**config.mk**
```make
export PLATFORM = asap7
export DESIGN_NAME = microondas_control
export DESIGN_NICKNAME = d
export VERILOG_FILES = /design/src/rtl/microondas_pkg.sv /design/src/rtl/buzzer_timer.sv /design/src/rtl/microondas_control.sv
export SDC_FILE = /design/constraint.sdc
export NUM_CORES = 1
export LEC_CHECK = 0
export ABC_AREA = 1
export BUFFER_PORTS_ARGS = -buffer_cell BUFx2_ASAP7_75t_R
export CORE_ASPECT_RATIO = 0.8
export CORE_MARGIN = 2
export CORE_UTILIZATION = 55
export CORNER = BC
export CTS_BUF_LIST = BUFx4_ASAP7_75t_R
export CTS_CLUSTER_SIZE = 40
export DETAILED_ROUTE_END_ITERATION = 16
export GPL_ROUTABILITY_DRIVEN = 0
export PLACE_DENSITY = 0.76
export RECOVER_POWER = 25
export SLEW_MARGIN = 25
export SYNTH_ARGS = -nofsm -noshare
export SYNTH_HDL_FRONTEND = slang
export SYNTH_SLANG_ARGS = --single-unit
```
**constraint.sdc**
```tcl
# times in ps, capacitances in fF
create_clock -name clock -period 200 [get_ports clock]
set_input_delay 20 -clock clock [delete_from_list [all_inputs] [get_ports clock]]
set_output_delay 20 -clock clock [all_outputs]
set_load 0.5 [all_outputs]
```
**src/rtl/microondas_pkg.sv**
```systemverilog
// Shared definitions for the microwave controller, the timer and the display decoder.
// State encoding, keypad defaults and the BCD digit check live here.
package microondas_pkg;

    typedef enum logic [2:0] {
        ST_IDLE    = 3'd0,
        ST_ENTRY   = 3'd1,
        ST_COOKING = 3'd2,
        ST_PAUSED  = 3'd3,
        ST_DONE    = 3'd4
    } state_t;

    localparam int DEFAULT_MAX_DIGITS = 3;

    function automatic logic is_bcd_digit(input logic [3:0] digit);
        return digit <= 4'd9;
    endfunction

endpackage

```
**src/rtl/buzzer_timer.sv**
```systemverilog
// Down-counter for timed beeps: load with CYCLES, count while enabled,
// expire is high during the last counted cycle.
module buzzer_timer #(
    parameter int CYCLES = 30
) (
    input  logic clock,
    input  logic reset,
    input  logic load,
    input  logic en,
    output logic expire
);

    localparam int W = $clog2(CYCLES + 1);

    logic [W-1:0] cnt;

    always_ff @(posedge clock) begin
        if (reset) begin
            cnt <= '0;
        end else if (load) begin
            cnt <= W'(CYCLES);
        end else if (en && cnt != '0) begin
            cnt <= cnt - 1'b1;
        end
    end

    assign expire = (cnt == W'(1));

endmodule

```
**src/rtl/microondas_control.sv**
```systemverilog
// Microwave control FSM: forwards keypad digits to the timer's serial load port,
// runs the timer and magnetron while cooking and sounds the buzzer at the end.
module microondas_control
    import microondas_pkg::*;
#(
    parameter int MAX_DIGITS  = DEFAULT_MAX_DIGITS,
    parameter int DONE_CYCLES = 30
) (
    input  logic       clock,
    input  logic       reset,
    input  logic       key_valid,
    input  logic [3:0] key_digit,
    input  logic       start,
    input  logic       stop_clear,
    input  logic       door_closed,
    input  logic       timer_zero,
    output logic [3:0] timer_digit,
    output logic       timer_cin,
    output logic       timer_cn,
    output logic       timer_z,
    output logic       magnetron_on,
    output logic       buzzer,
    output logic [2:0] state
);

    localparam int              CNT_W   = $clog2(MAX_DIGITS + 1);
    localparam logic [CNT_W-1:0] MAX_CNT = CNT_W'(MAX_DIGITS);

    state_t           state_q;
    logic [CNT_W-1:0] digit_cnt;
    logic             key_ok;
    logic             buzz_load;
    logic             buzz_en;
    logic             buzz_expire;

    assign key_ok    = key_valid && is_bcd_digit(key_digit);
    assign buzz_load = (state_q == ST_COOKING) && timer_zero;
    assign buzz_en   = (state_q == ST_DONE);
    assign state     = state_q;

    buzzer_timer #(
        .CYCLES (DONE_CYCLES)
    ) u_buzzer_timer (
        .clock  (clock),
        .reset  (reset),
        .load   (buzz_load),
        .en     (buzz_en),
        .expire (buzz_expire)
    );

    // timer_cin and timer_cn default back to inactive every cycle, so loads and
    // clears are single-cycle pulses issued only by the branches below.
    always_ff @(posedge clock) begin
        if (reset) begin
            state_q      <= ST_IDLE;
            digit_cnt    <= '0;
            timer_digit  <= 4'd0;
            timer_cin    <= 1'b1;
            timer_cn     <= 1'b0;
            timer_z      <= 1'b0;
            magnetron_on <= 1'b0;
            buzzer       <= 1'b0;
        end else begin
            timer_cin <= 1'b1;
            timer_cn  <= 1'b1;
            case (state_q)
                ST_IDLE: begin
                    if (stop_clear) begin
                        timer_cn  <= 1'b0;
                        digit_cnt <= '0;
                    end else if (key_ok) begin
                        timer_cin   <= 1'b0;
                        timer_digit <= key_digit;
                        digit_cnt   <= CNT_W'(1);
                        state_q     <= ST_ENTRY;
                    end
                end
                ST_ENTRY: begin
                    if (stop_clear) begin
                        timer_cn  <= 1'b0;
                        digit_cnt <= '0;
                        state_q   <= ST_IDLE;
                    end else if (start && door_closed && !timer_zero) begin
                        timer_z      <= 1'b1;
                        magnetron_on <= 1'b1;
                        state_q      <= ST_COOKING;
                    end else if (key_ok && digit_cnt < MAX_CNT) begin
                        timer_cin   <= 1'b0;
                        timer_digit <= key_digit;
                        digit_cnt   <= digit_cnt + 1'b1;
                    end
                end
                ST_COOKING: begin
                    // Expiry outranks a pause so a finished cook always buzzes.
                    if (timer_zero) begin
                        timer_z      <= 1'b0;
                        magnetron_on <= 1'b0;
                        buzzer       <= 1'b1;
                        state_q      <= ST_DONE;
                    end else if (stop_clear || !door_closed) begin
                        timer_z      <= 1'b0;
                        magnetron_on <= 1'b0;
                        state_q      <= ST_PAUSED;
                    end
                end
                ST_PAUSED: begin
                    if (stop_clear) begin
                        timer_cn  <= 1'b0;
                        digit_cnt <= '0;
                        state_q   <= ST_IDLE;
                    end else if (start && door_closed) begin
                        timer_z      <= 1'b1;
                        magnetron_on <= 1'b1;
                        state_q      <= ST_COOKING;
                    end
                end
                ST_DONE: begin
                    if (stop_clear || buzz_expire) begin
                        buzzer    <= 1'b0;
                        timer_cn  <= 1'b0;
                        digit_cnt <= '0;
                        state_q   <= ST_IDLE;
                    end
                end
                default: begin
                    timer_z      <= 1'b0;
                    magnetron_on <= 1'b0;
                    buzzer       <= 1'b0;
                    digit_cnt    <= '0;
                    state_q      <= ST_IDLE;
                end
            endcase
        end
    end

endmodule

```
==> run summary, run 1 <==
The number of CTS-inserted buffers is 3. The required time of the critical path is 226 ps. 0 antenna diodes ended up in the layout. Setup violations remaining at the end of the flow were counted as 0. The number of non-filler instances in the completed layout is 216.

The count of synthesis-stage warnings from yosys is 1. The critical path depth is 6. The maximum vdd drop came out at 4400 uV. Leaving out fill and tap cells, the most frequent cells in the layout are 26 x INVx1, 26 x BUFx2, 18 x AOI21x1, 18 x DFFHQNx1, 17 x NAND2x1. The detailed-routing iteration count for the pre-antenna-repair pass came out at 3.

The number of distinct library cells after synthesis is 27. The overall via count from detail_route came out at 1,302. On the critical path, the stage with the largest delay is an instance of DFFHQNx1. The number of remaining DRC errors is 0. The startpoint kind of the worst setup timing path is a flip-flop. At the later pin of the worst-skew pair, clock insertion delay measures 39 ps.

The count of buffers added on input and output ports is 22. The maximum clock frequency came out at 5500 MHz. The number of instances resized during post-cts repair is 0. Broken down by cell family, the worst path's largest delay share belongs to flip-flops.

The number of setup buffers added after CTS is 0. In this run, the number of DRC markers left after iteration 0 of detailed routing was 13. The clock root buffer is BUFx4.

Measured along the y axis, the die boundary spans 9.15 um. The cell area after synthesis came out at 18.2 sq um. For this run, the slowest stage of the critical path takes 63 ps. The run finished with clean final reports.

The global routing usage summed across all routing layers came out at 4.24%. Dividing total power by cell area gives a power density of 15,900 mW/mm^2. In this run the number of H-tree levels came out at 1. The post-synthesis to final-layout area growth is 16.5%. Across the run, the number of max-cap violations was 0. Adding up every negative setup slack in the final design gives 0 ps. The detailed-route wire length per cell is 1.50 um. The worst register-to-register path has a setup slack of 18 ps. Of the synthesized area, sequential elements account for 28.8%. The fraction of final layout cells sized beyond drive strength 1 came out at 32.8%. The tightest min-delay check is of the in2reg type. Cells fill 68.6% of the core in the end.

The global-route wire length before repair is 544 um. The number of global-route vias before repair is 1,208. After floorplanning, the core was divided into 18 placement rows. The most critical setup path has its endpoint at timer_digit[2]. The worst setup path is captured at a flip-flop. The startpoint identified for the worst register-to-register timing path is state[0]. Setup repair after global routing left no endpoint under its margin.

Synthesis produced a netlist whose cell count is 153. The flip-flop and latch count after synthesis is 18. Of the available clock period, the critical path in the final layout requires 91.0%. The final-layout worst hold slack is 0.954 ps. Together, buffers and inverters on the worst path number 1.

The final number of hold-violating endpoints is 0. Counting along the longest clock path gives a buffer depth of 2. The final layout net count is 192.

The transition at the pin with the smallest max-transition slack came out at 68.8 ps. The count of hold-fix buffers inserted at cts came out at 4. The leakage power came out at 13.6 nW.

The clock slew at the register clock pins of the worst setup and hold paths is 17 ps. The width of the die came out at 10.4 um. The most critical setup path has its startpoint at state[0]. The mean post-synth cell area is 0.119 sq um. The TritonCTS clock tree is built. The full die area is 95.5 sq um. The endpoint identified for the worst register-to-register timing path is timer_digit[2].

The clock sink total is 18. The aggregate global routing overflow came out at 0. The area of the core came out at 31.0 sq um.

The final non-filler cell area is 21.2 sq um. The final number of max-transition violations is 0. In this run the cell area measured after placement is 20.6 sq um. The largest net degree at the start of global routing is 15. In this run, placement finished with an instance count of 208. The worst slack after detailed placement came out at 19.1 ps.

The final worst-path setup slack is 18.1 ps. The post-detailed-route count of antenna-violating nets came out at 0. The starting density of the core is 58.9%. The signal on the critical path passes through AND3x4 > INVx1 > OA21x2 > AND2x4 > NAND2x1 > AOI21x1. The number of cells on the worst reg-to-reg path came out at 6.

Measured against its own limit, the worst slew margin works out to 78.5%. The sum of net half-perimeters after detailed placement is 275 um. Of all nets on the critical path, the largest fanout is 9. The final critical-path required period is 182 ps.

The filler cell count in the final layout came out at 170. The total wirelength of the detailed-routed design is 324 um. The total power draw came out at 0.337 mW. 23 I/O pins were placed. The average via count per standard cell came out at 6.03.

The critical path class is reg2reg. The total nets after synthesis is 164. The worst setup skew after layout came out at 2.26 ps. The arrival time at the worst endpoint is 208 ps.
[flip-flops by register name, summed over array words and instances (netlist names)]
register,count
buzzer,1
digit_cnt,2
magnetron_on,1
state,3
timer_cin,1
timer_cn,1
timer_digit,4
u_buzzer_timer.cnt,5
[layer usage]
layer / wire (um) / track usage, %
M3: 154 / 8.23
M4: 23 / 1.97
M2: 136 / 9.43
M7: 0 / 0
M6: 0 / 0
M5: 9 / 0.894
[cells by family (layout without fill, tap and decap cells)]
logic type      Yosys count  after routing  share of synthesized area (%)
simple gates             50             50                           29.8
xor+xnor                  1              1                          0.959
buf+inv                  36             63                           11.1
flops                    18             18                           28.8
compound gates           48             48                           29.3
[layout make-up]
class                           count  area, sq um  share of cell area, %
Clock buffer                        3        0.306                   1.44
Clock inverter                      1       0.0583                  0.275
Tap cell                           36         1.05                   4.94
Multi-Input combinational cell     99         11.0                   51.6
Timing Repair Buffer               28         2.07                   9.75
Inverter                           31         1.55                   7.28
Sequential cell                    18         5.25                   24.7
[worst register-to-register path, stage delays in order (launching register included)]
cell and delay (ps):
DFFHQNx1 63, AND3x4 37, INVx1 12, OA21x2 23, AND2x4 18, NAND2x1 8, AOI21x1 9
[where the power goes]
group | switching (mW) | total (mW) | internal [mW]
combinational | 0.0548 | 0.0980 | 0.0433
sequential | 0.00911 | 0.155 | 0.146
clock | 0.0465 | 0.0843 | 0.0377
[synth_stat cells]
cell type  count  area, sq um
INVx2          2        0.117
DFFHQNx1      18         5.25
INVx6          1        0.117
OA21x2         7        0.714
AOI221x1       1        0.204
NAND3x1        4        0.642
OAI21x1       11         1.28
OR3x1          1       0.0875
AND3x4         4        0.816
AO21x1        10        0.875
AND4x1         1        0.102
NOR2x2         3        0.437
INVx3          1       0.0729
AOI211x1       1        0.175
BUFx6f         1        0.146
INVx5          1        0.102
INVx1         26         1.14
NOR2x1         5        0.437
BUFx2          3        0.219
AOI21x1       18         2.10
AND3x1         7        0.612
NAND2x1       17         1.49
AND2x4         1        0.146
NAND2x2        1        0.146
BUFx4f         1        0.117
AND2x2         6        0.525
XNOR2x1        1        0.175
[worst min path at each step]
| stage | slack [ps] | depth (start not counted) | endpoint | from |
|---|---|---|---|---|
| global route | 1 | 3 | timer_digit[3] | key_digit[3] |
| finish | 1 | 3 | timer_digit[3] | key_digit[3] |
| detailed placement | 38 | 3 | timer_digit[0] | key_digit[0] |
| floorplan | 21 | 1 | timer_cn | stop_clear |
| global placement | 38 | 3 | timer_digit[0] | key_digit[0] |
| CTS | 0.6 | 3 | timer_digit[3] | key_digit[3] |
Note: power is estimated with default switching activity, not from simulation.
==> inputs of run 2 (changes only) <==
--- a/config.mk
+++ b/config.mk
@@ -7,7 +7,6 @@
 export LEC_CHECK = 0
 export ABC_AREA = 1
 export BUFFER_PORTS_ARGS = -buffer_cell BUFx2_ASAP7_75t_R
-export CORE_ASPECT_RATIO = 0.8
 export CORE_MARGIN = 2
 export CORE_UTILIZATION = 55
 export CORNER = BC
@@ -17,7 +16,9 @@
 export GPL_ROUTABILITY_DRIVEN = 0
 export PLACE_DENSITY = 0.76
 export RECOVER_POWER = 25
+export SKIP_LAST_GASP = 1
 export SLEW_MARGIN = 25
 export SYNTH_ARGS = -nofsm -noshare
 export SYNTH_HDL_FRONTEND = slang
 export SYNTH_SLANG_ARGS = --single-unit
+export TNS_END_PERCENT = 5
==> run summary, run 2 (same netlist as run 1, synthesis figures left out) <==
The flow ran to the end, and the final reports show no timing, DRC or antenna violations. The buffer count from post-CTS setup fixing came out at 0 (unchanged). The clock slew at the register clock pins of the worst setup and hold paths came out at 16 ps (about the same). The required time of the critical path is 226 ps (about the same). The final-layout worst hold slack came out at 0.926 ps (-0.0286 ps). The detailed-route wire length per cell came out at 1.50 um (+0.15%). The sum of net half-perimeters after detailed placement came out at 278 um (+1.1%). The transition at the pin with the smallest max-transition slack is 69.2 ps (+0.417 ps). The ratio of total power to cell area was 15,800 mW/mm^2 (-0.72%). STA classifies the critical path startpoint as a flip-flop. The clock root buffer is BUFx4.

The deepest level of the CTS H-tree is 1 (unchanged). The global-route wire length before repair is 571 um (+5.0%). The number of instances resized during post-cts repair was 0 (unchanged). The worst setup skew after layout was 1.44 ps (-0.819 ps).

From synthesis to final layout, the design area changed by 16.6%. The M3 layer usage reported by global route came out at 8.68% (+0.44 points). The number of top-level pins is 23 (unchanged). The antenna diode instance count is 0 (unchanged). The aggregate global routing overflow is 0 (unchanged).

Setup repair after global routing left no endpoint under its margin. The row count is 20 (+2). The arrival time at the worst endpoint came out at 208 ps (about the same). The final worst-path setup slack is 18.1 ps (+0.0443 ps). The chip height was 9.76 um (+6.6%). The post-detailed-route count of antenna-violating nets is 0 (unchanged). The portion of the clock cycle consumed by the worst path in the final layout came out at 90.9% (about the same). More flip-flops sit in one register than any other, and that register is u_buzzer_timer.cnt. The critical path class is reg2reg. The global-route M2 utilization is 9.35% (-0.074 points). The worst hold path belongs to the class in2reg. The area of the core came out at 30.6 sq um (-1.1%). The average via count per standard cell is 5.95 (-1.3%). The layer carrying the most global-route usage is M2. The latest clock arrival within the worst-skew pair is 38 ps (about the same). The fraction of final layout cells sized beyond drive strength 1 came out at 32.4% (-0.38 points). The number of global-route vias before repair was 1,284 (+6.3%).

The final number of hold-violating endpoints is 0 (unchanged). The maximum clock frequency is 5500 MHz (about the same). The starting density of the core came out at 59.6% (+0.67 points). The worst setup path is captured at a flip-flop. The maximum vdd drop is 8590 uV (+95%).

The width of the die is 9.76 um (-6.5%). The flip-flop count of the largest register, all copies and words added was 5 (unchanged). The storage element area came out at 5.25 sq um (unchanged). The overall via count from detail_route is 1,303 (+0.077%). The largest net degree at the start of global routing is 15 (unchanged). The count of final setup violators was 0 (unchanged). The global routing usage summed across all routing layers is 4.34% (+0.11 points). The count of hold-fix buffers inserted at cts is 4 (unchanged).

The final layout net count came out at 191 (-0.52%). The number of CTS-inserted buffers came out at 3 (unchanged). The number of remaining DRC errors is 0 (unchanged). The number of I/O port buffers came to 22 (unchanged).

The number of DRC markers after the initial detailed-route iteration is 22 (+9). The full die area is 95.2 sq um (-0.30%). The final critical-path required period was 182 ps (-0.0443 ps). The worst slack after detailed placement was 19.9 ps (+0.758 ps). The total wirelength of the detailed-routed design was 329 um (+1.5%). The filler cell count in the final layout came to 187 (+10%). The area taken by multi-input logic gates is 11.0 sq um (unchanged). The relative slew slack is 78.4% (-0.13 points). The M4 track utilization from global routing is 1.41% (-0.55 points). The largest buffer count on any clock path is 2 (unchanged). The TritonCTS clock tree is built.

The accumulated negative setup slack is 0 ps (unchanged). The clock sink total came out at 18 (unchanged). The number of violations of the max-capacitance limit came to 0 (unchanged). The final number of max-transition violations came to 0 (unchanged). The leakage power came to 13.5 nW (-1.1%). The total power draw was 0.335 mW (-0.58%). The detailed-routing iteration count for the pre-antenna-repair pass came to 2 (-1). The library cells used most frequently in the layout, excluding fill and tap cells, are 26 x INVx1, 26 x BUFx2, 18 x AOI21x1, 18 x DFFHQNx1, 17 x NAND2x1. The peak fanout along the critical path came to 7 (-2).
==> run 2: final timing paths <==
kind         depth (start not counted)  slack (ps)              to      startpoint
max                                  6          18  timer_digit[0]        state[1]
min                                  3         0.9  timer_digit[3]    key_digit[3]
max reg2reg                          6          18  timer_digit[0]        state[1]
min reg2reg                          2          46  timer_digit[1]  timer_digit[1]
==> run 2: routing by layer <==
layer  routed length, um  up-vias
M1                     -      542
M3                   162       64
M5                    11        0
M7                     0        -
M4                    25       15
M2                   130      682
M6                     0        0
==> run 2: critical path: stages, from the launching register on <==
cell and delay (ps):
DFFHQNx1 63, AND3x4 37, INVx1 11, OA21x2 22, AND2x4 18, NAND2x1 8
AOI21x1 9
==> run 2: area by class of cell <==
cell class	count	share of cell area [%]
Inverter	31	7.27
Timing Repair Buffer	27	9.32
Clock buffer	3	1.44
Sequential cell	18	24.7
Multi-Input combinational cell	99	51.5
Tap cell	40	5.48
Clock inverter	1	0.274
==> run 2: power breakdown <==
part	total [mW]	switching, mW	internal, mW
registers	0.155	0.00928	0.146
logic	0.0976	0.0546	0.0429
clock network	0.0826	0.0449	0.0377
==> run 2: metrics by stage <==
stage / utilization, % / cells / instance area [sq um]
final: 69.5 / 219 / 21.3
after global routing: 69.5 / 219 / 21.3
after CTS: 69.5 / 219 / 21.3
after detailed placement: 67.3 / 211 / 20.6
after global placement: 67.3 / 211 / 20.6
after floorplan: - / 153 / 18.2
